**config.mk**
```make
export PLATFORM = ihp-sg13g2
export DESIGN_NAME = dispatch_resend_ctrl
export DESIGN_NICKNAME = d
export VERILOG_FILES = /design/src/rtl/dispatch_pkg.sv /design/src/rtl/dispatch_key_tbl.sv /design/src/rtl/dispatch_resend_ctrl.sv
export SDC_FILE = /design/constraint.sdc
export NUM_CORES = 1
export LEC_CHECK = 0
export ABC_AREA = 1
export BUFFER_PORTS_ARGS = -buffer_cell sg13g2_buf_2
export CAP_MARGIN = 40
export CELL_PAD_IN_SITES_DETAIL_PLACEMENT = 1
export CELL_PAD_IN_SITES_GLOBAL_PLACEMENT = 1
export CORE_MARGIN = 30
export CORE_UTILIZATION = 52
export CTS_CLUSTER_SIZE = 8
export DETAILED_ROUTE_END_ITERATION = 6
export PLACE_DENSITY = 0.94
export SYNTH_ARGS = -nofsm -noshare
export SYNTH_HDL_FRONTEND = slang
export SYNTH_SLANG_ARGS = --single-unit
```
**constraint.sdc**
```tcl
create_clock -name clk -period 15.1 [get_ports clk]
set_clock_uncertainty 0.15 [all_clocks]
set_input_delay 0.755 -clock clk [delete_from_list [all_inputs] [get_ports clk]]
set_output_delay 0.755 -clock clk [all_outputs]
set_load 0.01 [all_outputs]
```
**src/rtl/dispatch_pkg.sv**
```systemverilog
// Shared types for the go-back-N dispatch stage: FSM states and window entries.
package dispatch_pkg;

    // Widest order ID the window entry can carry; instances must use ID_W <= ID_MAX_W.
    localparam int ID_MAX_W = 16;

    typedef enum logic {
        IDLE = 1'b0,
        HOLD = 1'b1
    } state_t;

    typedef struct packed {
        logic                vld;
        logic [ID_MAX_W-1:0] id;
    } win_entry_t;

    function automatic win_entry_t make_entry(input logic vld, input logic [ID_MAX_W-1:0] id);
        win_entry_t e;
        e.vld = vld;
        e.id  = id;
        return e;
    endfunction

endpackage

```
**src/rtl/dispatch_key_tbl.sv**
```systemverilog
// Scramble key register file: one synchronous write port, one asynchronous read port.
module dispatch_key_tbl #(
    parameter int DATA_W = 32,
    parameter int IDX_W  = 3
) (
    input  logic              clk,
    input  logic              rst,
    input  logic              we_i,
    input  logic [IDX_W-1:0]  waddr_i,
    input  logic [DATA_W-1:0] wdata_i,
    input  logic [IDX_W-1:0]  raddr_i,
    output logic [DATA_W-1:0] rdata_o
);

    localparam int DEPTH = 1 << IDX_W;

    logic [DATA_W-1:0] mem_q [DEPTH];

    always_ff @(posedge clk or posedge rst) begin
        if (rst) begin
            for (int i = 0; i < DEPTH; i++) begin
                mem_q[i] <= '0;
            end
        end else if (we_i) begin
            mem_q[waddr_i] <= wdata_i;
        end
    end

    // A read of the index being written this cycle sees the old contents.
    assign rdata_o = mem_q[raddr_i];

endmodule

```
**src/rtl/dispatch_resend_ctrl.sv**
```systemverilog
// Go-back-N dispatch stage: scrambles and forwards beats, tracks in-flight IDs and
// drives resend requests with timeout-based re-issue and a sticky error abort.
module dispatch_resend_ctrl
    import dispatch_pkg::*;
#(
    parameter int DATA_W    = 32,
    parameter int ID_W      = 4,
    parameter int KEY_IDX_W = 3,
    parameter int WIN_DEPTH = 8,
    parameter int HOLD_TMO  = 64,
    parameter int MAX_RETRY = 3
) (
    input  logic                 clk,
    input  logic                 rst,
    input  logic                 in_vld,
    input  logic [DATA_W-1:0]    in_data,
    input  logic [KEY_IDX_W-1:0] in_key_idx,
    input  logic [ID_W-1:0]      in_id,
    input  logic                 key_we,
    input  logic [KEY_IDX_W-1:0] key_waddr,
    input  logic [DATA_W-1:0]    key_wdata,
    input  logic                 tail_i,
    output logic                 out_vld,
    output logic [DATA_W-1:0]    out_data,
    output logic [ID_W-1:0]      out_id,
    output logic                 resend_en,
    output logic [ID_W-1:0]      resend_id,
    output logic                 hold_o,
    output logic                 err_o
);

    localparam int TMO_W   = $clog2(HOLD_TMO);
    localparam int RETRY_W = (MAX_RETRY < 1) ? 1 : $clog2(MAX_RETRY + 1);
    localparam logic [TMO_W-1:0]   TMO_LAST  = TMO_W'(HOLD_TMO - 1);
    localparam logic [RETRY_W-1:0] RETRY_MAX = RETRY_W'(MAX_RETRY);

    state_t              state_q, state_d;
    logic [ID_MAX_W-1:0] hold_id_q, hold_id_d;
    logic [TMO_W-1:0]    tmo_cnt_q, tmo_cnt_d;
    logic [RETRY_W-1:0]  retry_cnt_q, retry_cnt_d;
    logic                err_q, err_d;
    logic                resend_en_q, resend_en_d;
    logic [ID_W-1:0]     resend_id_q, resend_id_d;
    logic                out_vld_q, out_vld_d;
    logic [DATA_W-1:0]   out_data_q, out_data_d;
    logic [ID_W-1:0]     out_id_q, out_id_d;
    win_entry_t          win_q [WIN_DEPTH];
    win_entry_t          win_d [WIN_DEPTH];

    logic [DATA_W-1:0]   key_rd;
    logic                id_match;
    logic                accept;
    logic                win_clr;
    logic                oldest_vld;
    logic [ID_MAX_W-1:0] oldest_id;

    dispatch_key_tbl #(
        .DATA_W (DATA_W),
        .IDX_W  (KEY_IDX_W)
    ) u_key_tbl (
        .clk     (clk),
        .rst     (rst),
        .we_i    (key_we),
        .waddr_i (key_waddr),
        .wdata_i (key_wdata),
        .raddr_i (in_key_idx),
        .rdata_o (key_rd)
    );

    assign id_match = (ID_MAX_W'(in_id) == hold_id_q);
    assign accept   = (state_q == IDLE) || id_match;

    // Oldest in-flight entry is the highest-numbered valid stage; later hits override.
    always_comb begin
        oldest_vld = 1'b0;
        oldest_id  = '0;
        for (int k = 0; k < WIN_DEPTH; k++) begin
            if (win_q[k].vld) begin
                oldest_vld = 1'b1;
                oldest_id  = win_q[k].id;
            end
        end
    end

    always_comb begin
        out_vld_d  = in_vld && accept;
        out_data_d = in_vld ? (in_data ^ key_rd) : out_data_q;
        out_id_d   = in_vld ? in_id : out_id_q;
    end

    always_comb begin
        state_d     = state_q;
        hold_id_d   = hold_id_q;
        tmo_cnt_d   = tmo_cnt_q;
        retry_cnt_d = retry_cnt_q;
        err_d       = err_q;
        resend_en_d = 1'b0;
        resend_id_d = resend_id_q;
        win_clr     = 1'b0;
        case (state_q)
            IDLE: begin
                if (tail_i && oldest_vld) begin
                    state_d     = HOLD;
                    hold_id_d   = oldest_id;
                    resend_en_d = 1'b1;
                    resend_id_d = oldest_id[ID_W-1:0];
                    tmo_cnt_d   = '0;
                    retry_cnt_d = '0;
                    win_clr     = 1'b1;
                end
            end
            HOLD: begin
                // A returning beat takes priority over a timeout in the same cycle.
                if (in_vld && id_match) begin
                    state_d     = IDLE;
                    tmo_cnt_d   = '0;
                    retry_cnt_d = '0;
                end else if (tmo_cnt_q == TMO_LAST) begin
                    tmo_cnt_d = '0;
                    if (retry_cnt_q < RETRY_MAX) begin
                        resend_en_d = 1'b1;
                        resend_id_d = hold_id_q[ID_W-1:0];
                        retry_cnt_d = retry_cnt_q + 1'b1;
                    end else begin
                        err_d       = 1'b1;
                        state_d     = IDLE;
                        retry_cnt_d = '0;
                    end
                end else begin
                    tmo_cnt_d = tmo_cnt_q + 1'b1;
                end
            end
            default: state_d = IDLE;
        endcase
    end

    always_comb begin
        win_d[0] = make_entry(in_vld && accept, ID_MAX_W'(in_id));
        for (int k = 1; k < WIN_DEPTH; k++) begin
            win_d[k] = win_q[k-1];
        end
        if (win_clr) begin
            for (int k = 0; k < WIN_DEPTH; k++) begin
                win_d[k] = '0;
            end
        end
    end

    always_ff @(posedge clk or posedge rst) begin
        if (rst) begin
            state_q     <= IDLE;
            hold_id_q   <= '0;
            tmo_cnt_q   <= '0;
            retry_cnt_q <= '0;
            err_q       <= 1'b0;
            resend_en_q <= 1'b0;
            resend_id_q <= '0;
            out_vld_q   <= 1'b0;
            out_data_q  <= '0;
            out_id_q    <= '0;
            for (int k = 0; k < WIN_DEPTH; k++) begin
                win_q[k] <= '0;
            end
        end else begin
            state_q     <= state_d;
            hold_id_q   <= hold_id_d;
            tmo_cnt_q   <= tmo_cnt_d;
            retry_cnt_q <= retry_cnt_d;
            err_q       <= err_d;
            resend_en_q <= resend_en_d;
            resend_id_q <= resend_id_d;
            out_vld_q   <= out_vld_d;
            out_data_q  <= out_data_d;
            out_id_q    <= out_id_d;
            for (int k = 0; k < WIN_DEPTH; k++) begin
                win_q[k] <= win_d[k];
            end
        end
    end

    assign out_vld   = out_vld_q;
    assign out_data  = out_data_q;
    assign out_id    = out_id_q;
    assign resend_en = resend_en_q;
    assign resend_id = resend_id_q;
    assign hold_o    = (state_q == HOLD);
    assign err_o     = err_q;

endmodule

```
* Yosys cells after proc, flatten, opt, wreduce, memory -nomap -nowiden
Index checks and enable logic that the tools add are counted.
** Storage, ports and cells
- Logic and storage cells :: 108
- Latch bits :: 0
- Register bits after elaboration :: 460
- Memories kept :: 0
- Bits of input ports :: 79
- Bits in read-only memories :: 0
- Memory bits (writable) :: 0
- Output and inout bits :: 44
** Operators by class
- Multiplexer cells :: 46
- Add/sub/neg operators :: 2
- $mul :: 0
- Shifts and indexed selects :: 0
- Equality and inequality tests :: 7
- Reduce and logical (&&, ||, !) cells :: 9
- Bitwise operators :: 6
- Order comparisons :: 4
- Divide/modulo/power cells :: 0
** Operators by type and width (count)
- $bwmux 256 :: 1
- $mux 136 :: 1
- $mux 16 :: 8
- $bmux 32 s3 :: 1
- $demux 32 s3 :: 1
- $mux 32 :: 3
- $xor 32x32->32 :: 1
- $mux 6 :: 3
- $eq 4x16->1 :: 1
- $mux 4 :: 4
- $mux 1 :: 15
- $pmux 6 s2 :: 1
- $ge 4x4->1 const B :: 2
- $mux 2 :: 4
- $not 3->4 :: 2
- $pmux 4 s2 :: 1
- $reduce_and 4->1 :: 2
- $add 6x1->6 const B :: 1
- $eq 6x6->1 const B :: 1
- $ne 2x1->1 const B :: 3
- $logic_and 1x1->1 :: 4
- $lt 4x1->1 const B :: 1
- $pmux 1 s2 :: 2
- $pmux 2 s2 :: 1
- 7 further kinds :: 10

* Longest topological paths before layout
Gate-level depths: netlist of run 1.
- Word-level depth :: 12
- Depth in mapped cells :: 14
- Mapped depth without buffers :: 13

* Cells and area by module
Synthesis of run 1 repeated with hierarchy kept, for this count alone.
** Unflattened totals
- Cells, all modules :: 2094
- Area, all modules :: 32826.1 µm²
** Modules (own cells, without submodules)
- dispatch_key_tbl :: cells an instance 1660, instances 1, seq. area each 12541.1 µm², area an instance 24837.3 µm²
- dispatch_resend_ctrl :: cells an instance 434, instances 1, seq. area each 4702.9 µm², area an instance 7988.8 µm²

* Least setup slack after synthesis of run 1
OpenSTA, ideal clock, no wires.
- Kind :: input to register
- Start point :: in in_key_idx[0]
- End point :: reg out_data_q[30], in the netlist out_data[30]
- Slack :: 13357 ps
- Stages :: 9
- Data arrival time :: 1467 ps
- Data required time :: 14824 ps
- Setup time :: 126 ps
- Path buffers :: 3
- Cell sequence :: buf_2 buf_4 buf_2 a21oi_1 a22oi_1 nor2_1 a21oi_1 xnor2_1 a21oi_1
** On the way
- Longest elaborated chain between the ends :: 5
** RTL lines
- start: declaration :: line dispatch_resend_ctrl.sv:17 : input logic [KEY_IDX_W-1:0] in_key_idx,
- $not 3->4 (implied by the code) :: line dispatch_key_tbl.sv:30 : assign rdata_o = mem_q[raddr_i];
- $bmux 32 s3 :: line dispatch_key_tbl.sv:30
- $mux 32 (implied by the code) (2 in series) :: line dispatch_key_tbl.sv:30
- $xor 32x32->32 :: line dispatch_resend_ctrl.sv:87 : out_data_d = in_vld ? (in_data ^ key_rd) : out_data_q;
- end signal: assignment :: line dispatch_resend_ctrl.sv:173 : out_data_q <= out_data_d;
- end: declaration :: line dispatch_resend_ctrl.sv:45 : logic [DATA_W-1:0] out_data_q, out_data_d;
Every way passes these cells. The select of a mux whose other input is x is not followed.
A chain may end at the register's enable or synchronous reset.

==> results of run 1 <==
## sequential cells by signal, indices dropped and copies added, names as in the netlist, 2 cells and up
signal	count
retry_cnt_q	2
out_data	32
win_q	40
out_id	4
resend_id	4
hold_id_q	4
tmo_cnt_q	6
u_key_tbl.mem_q	256
## through the flow
step,setup slack (ns),cell area [µm²],cells
detailed placement,12.27,31400,2066
global route,12.44,33800,2123
CTS,12.60,33800,2123
finish,12.56,33800,2123
global placement,12.40,31400,2066
floorplan,8.06,30000,1848
## cell type report
cell class / instances / area, µm² / area share (%)
Multi-Input combinational cell: 1237 / 10700 / 31.7
Sequential cell: 352 / 17200 / 51.0
Timing Repair Buffer: 342 / 2700 / 7.99
Inverter: 135 / 766 / 2.26
Clock buffer: 57 / 2390 / 7.06
## cells in the final DEF, fill, tap and decap left out
cell type        netlist  final
sg13g2_xor2_1          5      5
sg13g2_a21o_1          7      7
sg13g2_buf_8           8      9
sg13g2_buf_1          72    220
sg13g2_a21oi_1       172    172
sg13g2_inv_2           4      4
sg13g2_buf_2          32    122
sg13g2_mux2_1          4      4
sg13g2_inv_1         128    128
sg13g2_nand4_1         2      2
sg13g2_nand3_1       129    129
sg13g2_inv_4           2      2
sg13g2_inv_8           1      1
sg13g2_a221oi_1        4      4
sg13g2_nor2_2         11     11
sg13g2_buf_16          2     48
sg13g2_nor3_1          2      2
sg13g2_nor2b_2         2      2
sg13g2_nor2_1         85     85
sg13g2_nand2b_1      121    121
sg13g2_a22oi_1        10     10
sg13g2_nand2_1       324    324
sg13g2_nand3b_1        4      4
sg13g2_nor3_2          2      2
sg13g2_or2_1           1      1
sg13g2_dfrbpq_1      352    352
sg13g2_o21ai_1       299    299
sg13g2_nand2_2         3      3
sg13g2_nor2b_1        40     40
sg13g2_xnor2_1        10     10
## final timing paths
kind	start	depth (start not counted)	endpoint	slack, ns
max	rst	9	win_q[122]$_DFF_PP0_	12.56
min	win_q[85]$_DFF_PP0_	1	win_q[68]$_DFF_PP0_	0.13
max reg2reg	win_q[84]$_DFF_PP0_	10	win_q[70]$_DFF_PP0_	13.09
min reg2reg	win_q[85]$_DFF_PP0_	1	win_q[68]$_DFF_PP0_	0.13
max in group clk	in_key_idx[2]	12	out_data[2]$_DFFE_PP0P_	12.56
min in group asynchronous	rst	2	u_key_tbl.mem_q[6]$_DFFE_PP0P_	0.61
## cell families (layout without fill, tap and decap cells)
family | after synthesis | after routing | share of synthesized area, %
compound gates | 492 | 492 | 15.1
simple gates | 726 | 726 | 19.7
buf+inv | 259 | 534 | 6.68
mux | 4 | 4 | 0.242
flops | 352 | 352 | 57.5
xor+xnor | 15 | 15 | 0.726
## power groups by stage
stage          Combinational [mW]  Sequential (mW)  Clock, mW
6_report                    0.366             1.60      0.787
3_5_place_dp                0.344             1.60          0
5_1_grt                     0.404             1.61      0.817
3_3_place_gp                0.318             1.59          0
4_1_cts                     0.364             1.60      0.783
2_1_floorplan               0.248             1.60          0
## cell usage after synthesis (all sizes together) (10+ instances only)
cell type / number
inv: 135
xnor2: 10
dfrbpq: 352
buf: 124
a22oi: 10
nand2: 327
nor2b: 42
nand3: 129
nor2: 96
a21oi: 172
o21ai: 299
nand2b: 121
## layer usage
metal / track usage [%] / vias up / part of all wire [%]
Metal1: - / 6913 / -
Metal4: 0.791 / 18 / 6.4
Metal2: 29.3 / 7493 / 54
Metal3: 15.4 / 709 / 40
Metal5: 0 / - / 0.18
## critical path, delay by kind of cell
kind,cells,cell delay [ns]
buf+inv,9,1.77
==> impl_metrics.prom, run 1 <==
# TYPE chip_impl_metric gauge
chip_impl_info{name="min_delay_worst_type",value="reg -> reg"} 1
chip_impl_metric{name="synth.yosys.warnings",unit=""} 1
chip_impl_metric{name="combinationalPowerShare",unit="%"} 13.3
chip_impl_metric{name="cp_data_arrival_time",unit="ns"} 2.52
chip_impl_metric{name="vias_in_the_first_global_route",unit=""} 15200
chip_impl_metric{name="fillers",unit=""} 3709
chip_impl_metric{name="area_growth",unit="%"} 12.9
chip_impl_metric{name="clk_pwr_share",unit="%"} 28.6
chip_impl_metric{name="p_leak",unit="nW"} 1430
chip_impl_metric{name="power_switching_share",unit="%"} 21.4
chip_impl_metric{name="synth_seq_cells",unit=""} 352
chip_impl_metric{name="n_tap_cell",unit=""} 0
chip_impl_metric{name="cts_buffers",unit=""} 53
chip_impl_metric{name="std_cell_rows",unit=""} 63
chip_impl_metric{name="track_usage",unit="%"} 11.0
chip_impl_metric{name="floorplan.initialDensity",unit="%"} 52.6
chip_impl_metric{name="metal4WireLength",unit="µm"} 4970
chip_impl_metric{name="finalSetupViolCount",unit=""} 0
chip_impl_info{name="synth.area.top_cells",value="sg13g2_dfrbpq_1 (58%), sg13g2_o21ai_1 (9.0%), sg13g2_nand2_1 (7.8%)"} 1
chip_impl_info{name="run_status",value="finished clean"} 1
chip_impl_metric{name="drv_cap",unit=""} 0
chip_impl_metric{name="metal2_wirelength",unit="µm"} 41600
chip_impl_metric{name="post-cts-setup-buffers",unit=""} 0
chip_impl_metric{name="detail_route.wl_per_cell",unit="µm"} 36.4
chip_impl_metric{name="maximum_net_fanout_on_the_critical_path",unit=""} 8
chip_impl_metric{name="p_per_area",unit="nW/µm²"} 81.3
chip_impl_metric{name="final_layout_size_suffix_gt1_share",unit="%"} 9.61
chip_impl_metric{name="final_min_period_over_clock_period",unit="%"} 16.8
chip_impl_metric{name="route.antenna.remaining_nets",unit=""} 0
chip_impl_info{name="worst_setup_path_start_kind",value="input pin"} 1
chip_impl_info{name="critical_path_class",value="in -> async"} 1
chip_impl_metric{name="antenna-diode-count",unit=""} 0
chip_impl_metric{name="pin_count_of_the_biggest_net_entering_global_routing",unit=""} 9
chip_impl_metric{name="power_frac_seq",unit="%"} 58.1
chip_impl_metric{name="cellInternalPower",unit="mW"} 2.16
chip_impl_metric{name="post_cts_hold_buffer_count",unit=""} 0
chip_impl_metric{name="grt_pass1_wl",unit="µm"} 117000
chip_impl_metric{name="die_h",unit="µm"} 300
chip_impl_info{name="critical-path-top-cell-by-count",value="sg13g2_buf_1"} 1
chip_impl_metric{name="critical_path_required",unit="ns"} 15.09
chip_impl_metric{name="cts.sink_count",unit=""} 352
chip_impl_metric{name="port_buffers",unit=""} 122
chip_impl_metric{name="wl_metal3",unit="µm"} 30700
chip_impl_metric{name="finalHoldViolCount",unit=""} 0
chip_impl_metric{name="post_synth.cell_area_avg",unit="µm²"} 16.2
chip_impl_metric{name="core",unit="µm²"} 57000
chip_impl_metric{name="report.final.slew_viol_count",unit=""} 0
chip_impl_metric{name="min_tclk_post_route",unit="ns"} 2.54
chip_impl_metric{name="total_switching_power",unit="mW"} 0.589
chip_impl_metric{name="syn_nets",unit=""} 1927
chip_impl_info{name="crit_path_top_delay_cell",value="sg13g2_buf_1"} 1
chip_impl_metric{name="timing.max_slew.rel_slack",unit="%"} 85.6
chip_impl_info{name="ctsRootBufferMaster",value="sg13g2_buf_8"} 1
chip_impl_metric{name="antenna_found_initial",unit=""} 0
chip_impl_metric{name="layout.core_utilization",unit="%"} 59.3
chip_impl_metric{name="max_fanout_violation_count",unit=""} 0
chip_impl_metric{name="grt_remaining_overflow",unit=""} 0
chip_impl_metric{name="mappedNetlistArea",unit="µm²"} 30000
chip_impl_metric{name="cts.reportedPaths.clkPinSlew",unit="ns"} 0.03
chip_impl_info{name="path_cells",value="buf_2 > inv_1 > buf_1 > buf_1 > buf_1 > buf_1 > buf_1 > buf_1 > buf_1"} 1
chip_impl_metric{name="dp_hpwl",unit="µm"} 52500
chip_impl_info{name="synth_top_flop_cell",value="sg13g2_dfrbpq_1"} 1
chip_impl_metric{name="post-route-drc-count",unit=""} 0
chip_impl_metric{name="hold-worst-slack",unit="ns"} 0.125
chip_impl_metric{name="vdd.ir_drop.worst",unit="µV"} 1560
chip_impl_info{name="end_kind",value="asynchronous set/reset pin"} 1
chip_impl_metric{name="drt_pass1_iterations",unit=""} 5
chip_impl_metric{name="clock_latency",unit="ns"} 0.32
chip_impl_metric{name="post_drt_via_cell_ratio",unit=""} 7.13
chip_impl_info{name="rsz0062_at_grt",value="false"} 1
chip_impl_metric{name="via_count",unit=""} 15100
chip_impl_metric{name="tightest_slew",unit="ns"} 0.361
chip_impl_info{name="cts_tree",value="built"} 1
chip_impl_metric{name="die_area",unit="µm²"} 90100
chip_impl_metric{name="setup_total_negative_slack",unit="ns"} 0
chip_impl_metric{name="pin_count",unit=""} 123
chip_impl_metric{name="timing.critical_path.slowest_cell_delay",unit="ns"} 0.28
chip_impl_metric{name="timing.fmax",unit="GHz"} 0.394
chip_impl_metric{name="synth_top_area_share",unit="%"} 57.5
chip_impl_metric{name="gp_routability_congestion",unit=""} 0.508
chip_impl_metric{name="postcts_resize_cnt",unit=""} 0
chip_impl_metric{name="ys_seq_area_share",unit="%"} 57.5
chip_impl_info{name="synth_area_leader_cell",value="sg13g2_dfrbpq_1"} 1
chip_impl_metric{name="power.total",unit="mW"} 2.75
chip_impl_metric{name="die-width",unit="µm"} 300
chip_impl_metric{name="routed_wirelength",unit="µm"} 77300
chip_impl_metric{name="clockBufferDepth",unit=""} 3
chip_impl_metric{name="synth_cells",unit=""} 1848
chip_impl_metric{name="num-nets-final",unit=""} 2200
chip_impl_metric{name="htree_levels",unit=""} 3
chip_impl_metric{name="drt_iter0_drc",unit=""} 1108
chip_impl_metric{name="synthDistinctLibCells",unit=""} 31
(Power assumes the default switching activity.)
==> run 2, diff against run 1 <==
- CORE_UTILIZATION: 52 -> 43
- PLACE_DENSITY: 0.94 -> 0.83
- clock period: 15.1 -> 2.22 ns (I/O delays scaled with it)
==> run 2 against run 1 <==
Compared with the run above: non-clock buffer count grew 113; power grew to 6.7 times the previous value; design area grew 4.8%; cell count grew 5.3%; sequential share of layout area shrank 2.3 points; worst setup slack lost 12 ns; hold slack lost 0.082 ns; via count shrank 6.6%; combinational power grew to 6.6 times the previous value; clock power grew to 6.7 times the previous value; wire length shrank 12%; global-route usage shrank 2.7 points.
==> impl_metrics.prom, run 2 (same netlist as run 1, synthesis figures left out) <==
# TYPE chip_impl_metric gauge
chip_impl_metric{name="area_of_the_multi_input_gates",unit="µm²"} 10700
chip_impl_info{name="cts_tree",value="built"} 1
chip_impl_metric{name="vias_in_the_first_global_route",unit=""} 15200
chip_impl_metric{name="detail_route.wl_per_cell",unit="µm"} 30.4
chip_impl_metric{name="drv_cap",unit=""} 0
chip_impl_metric{name="die-width",unit="µm"} 324
chip_impl_info{name="regMostFlops",value="u_key_tbl.mem_q"} 1
chip_impl_metric{name="p_per_area",unit="nW/µm²"} 522
chip_impl_metric{name="placement.cell_area",unit="µm²"} 31800
chip_impl_info{name="min_delay_worst_type",value="in -> reg"} 1
chip_impl_metric{name="clock_latency",unit="ns"} 0.32
chip_impl_metric{name="post_drt_via_cell_ratio",unit=""} 6.32
chip_impl_metric{name="grt_pass1_wl",unit="µm"} 106000
chip_impl_metric{name="final_layout_size_suffix_gt1_share",unit="%"} 10.2
chip_impl_info{name="worst_setup_path_start_kind",value="input pin"} 1
chip_impl_metric{name="drt_pass1_iterations",unit=""} 4
chip_impl_info{name="crit_path_top_delay_cell",value="sg13g2_dlygate4sd3_1"} 1
chip_impl_metric{name="tightest_slew",unit="ns"} 0.458
chip_impl_metric{name="timing.fmax",unit="GHz"} 0.575
chip_impl_metric{name="antenna-diode-count",unit=""} 0
chip_impl_metric{name="postcts_resize_cnt",unit=""} 0
chip_impl_metric{name="largest_register_ffs",unit=""} 256
chip_impl_metric{name="htree_levels",unit=""} 3
chip_impl_metric{name="cts.reportedPaths.clkPinSlew",unit="ns"} 0.03
chip_impl_metric{name="grt_remaining_overflow",unit=""} 0
chip_impl_metric{name="ff_latch_area",unit="µm²"} 17200
chip_impl_metric{name="core",unit="µm²"} 68700
chip_impl_metric{name="clockBufferDepth",unit=""} 3
chip_impl_metric{name="routed_wirelength",unit="µm"} 68000
chip_impl_info{name="critical_path_class",value="in -> reg"} 1
chip_impl_metric{name="cts.sink_count",unit=""} 352
chip_impl_metric{name="cts_buffers",unit=""} 53
chip_impl_info{name="rsz0062_at_grt",value="false"} 1
chip_impl_metric{name="track_usage",unit="%"} 8.28
chip_impl_metric{name="antenna_found_initial",unit=""} 0
chip_impl_metric{name="via_count",unit=""} 14100
chip_impl_info{name="final_common_cell",value="sg13g2_dfrbpq_1"} 1
chip_impl_metric{name="post-cts-setup-buffers",unit=""} 0
chip_impl_metric{name="route.antenna.remaining_nets",unit=""} 0
chip_impl_metric{name="timing.max_slew.rel_slack",unit="%"} 81.8
chip_impl_metric{name="setup_total_negative_slack",unit="ns"} 0
chip_impl_metric{name="maximum_net_fanout_on_the_critical_path",unit=""} 8
chip_impl_metric{name="post-route-drc-count",unit=""} 0
chip_impl_metric{name="max_fanout_violation_count",unit=""} 0
chip_impl_metric{name="die_h",unit="µm"} 324
chip_impl_info{name="ctsRootBufferMaster",value="sg13g2_buf_8"} 1
chip_impl_info{name="critical-path-top-cell-by-count",value="sg13g2_buf_1"} 1
chip_impl_metric{name="drt_iter0_drc",unit=""} 566
chip_impl_metric{name="pin_count",unit=""} 123
chip_impl_metric{name="final_min_period_over_clock_period",unit="%"} 78.4
chip_impl_metric{name="num-nets-final",unit=""} 2313
chip_impl_metric{name="n_tap_cell",unit=""} 0
chip_impl_info{name="final_cell_mix",value="sg13g2_dfrbpq_1 (352), sg13g2_nand2_1 (324), sg13g2_o21ai_1 (299), sg13g2_buf_1 (235), sg13g2_a21oi_1 (172)"} 1
chip_impl_metric{name="area_growth",unit="%"} 18.3
chip_impl_info{name="path_cells",value="buf_2 > buf_1 > buf_1 > buf_1 > nand2b_1 > nand3_1 > nand3_1 > a21oi_1 > nand2b_1 > dlygate4sd3_1 > a21oi_1"} 1
chip_impl_info{name="end_kind",value="flop"} 1
chip_impl_metric{name="die_area",unit="µm²"} 105000
chip_impl_metric{name="p_leak",unit="nW"} 2090
chip_impl_metric{name="gp_routability_congestion",unit=""} 0.519
chip_impl_metric{name="report.final.slew_viol_count",unit=""} 0
chip_impl_metric{name="pin_count_of_the_biggest_net_entering_global_routing",unit=""} 9
chip_impl_metric{name="min_tclk_post_route",unit="ns"} 1.74
chip_impl_metric{name="final_area",unit="µm²"} 35500
chip_impl_metric{name="port_buffers",unit=""} 122
chip_impl_metric{name="path_buf_inv",unit=""} 5
chip_impl_metric{name="critical_path_required",unit="ns"} 2.26
chip_impl_info{name="critical-path-top-delay-family",value="buffers and inverters"} 1
chip_impl_metric{name="timing.critical_path.slowest_cell_delay",unit="ns"} 0.36
chip_impl_metric{name="fillers",unit=""} 4569
chip_impl_metric{name="cp_data_arrival_time",unit="ns"} 1.78
chip_impl_info{name="run_status",value="finished clean"} 1
chip_impl_metric{name="finalSetupViolCount",unit=""} 0
chip_impl_metric{name="finalHoldViolCount",unit=""} 0
chip_impl_metric{name="vdd.ir_drop.worst",unit="µV"} 15200
chip_impl_metric{name="std_cell_rows",unit=""} 69
chip_impl_metric{name="dp_hpwl",unit="µm"} 51400
chip_impl_metric{name="floorplan.initialDensity",unit="%"} 43.6
[run 2: layout make-up]
cell class	instances	share of cell area, %
multi-input cells	1237	30.3
repair buffers	455	12.2
clock buffers	57	6.74
flip-flops and latches	352	48.6
inverters	135	2.18
[run 2: worst register-to-register path, stage delays in order, from the launching register on]
cell and delay (ns):
sg13g2_dfrbpq_1 0.23, sg13g2_nor2_1 0.16, sg13g2_nand3b_1 0.12, sg13g2_o21ai_1 0.17, sg13g2_nand2b_1 0.20, sg13g2_inv_8 0.05, sg13g2_buf_1 0.12, sg13g2_buf_1 0.20
sg13g2_nor2_2 0.10
[run 2: repair_timing]
action                                 4_1_cts  5_1_grt
endpoints found under the hold margin      287        0
hold buffers                                76        0
setup endpoints to repair                    0        0
[run 2: routing by layer]
| layer | routed length, µm | part of all wire (%) | track usage [%] | vias to the layer above |
|---|---|---|---|---|
| Metal4 | 1320 | 1.9 | 0.183 | 2 |
| Metal3 | 29400 | 43 | 12.9 | 185 |
| Metal2 | 37300 | 55 | 20.8 | 6809 |
| Metal1 | - | - | - | 7138 |
| Metal5 | 10 | 0.015 | 0 | - |
[run 2: path summary, 6_finish.rpt]
kind | from | to | slack [ns] | depth (start not counted)
max reg2reg | win_q[33]$_DFF_PP0_ | win_q[36]$_DFF_PP0_ | 0.59 | 8
min reg2reg | win_q[19]$_DFF_PP0_ | win_q[2]$_DFF_PP0_ | 0.12 | 1
max in group asynchronous | rst | u_key_tbl.mem_q[184]$_DFFE_PP0P_ | 0.90 | 6
max | in_key_idx[2] | out_data[0]$_DFFE_PP0P_ | 0.48 | 11
min in group asynchronous | rst | u_key_tbl.mem_q[169]$_DFFE_PP0P_ | 0.25 | 3
min | key_we | u_key_tbl.mem_q[65]$_DFFE_PP0P_ | 0.04 | 5
[run 2: per-stage QoR]
stage | total power [mW] | hold WS (ns) | worst slack [ns] | instances | utilization, %
2_1_floorplan | 12.4 | 0.0510 | 0.225 | 1848 | -
3_3_place_gp | 13.0 | 0.112 | 0.433 | 2103 | 46.3
3_5_place_dp | 13.2 | 0.115 | 0.407 | 2103 | 46.3
4_1_cts | 18.5 | 0.00971 | 0.489 | 2236 | 51.6
5_1_grt | 19.2 | 0.0212 | 0.376 | 2236 | 51.6
6_report | 18.5 | 0.0427 | 0.480 | 2236 | 51.6
[run 2: report_power, final]
| group | switching (mW) | internal, mW |
|---|---|---|
| Sequential | 0.508 | 10.3 |
| Clock | 1.85 | 3.42 |
| Combinational | 1.37 | 1.05 |
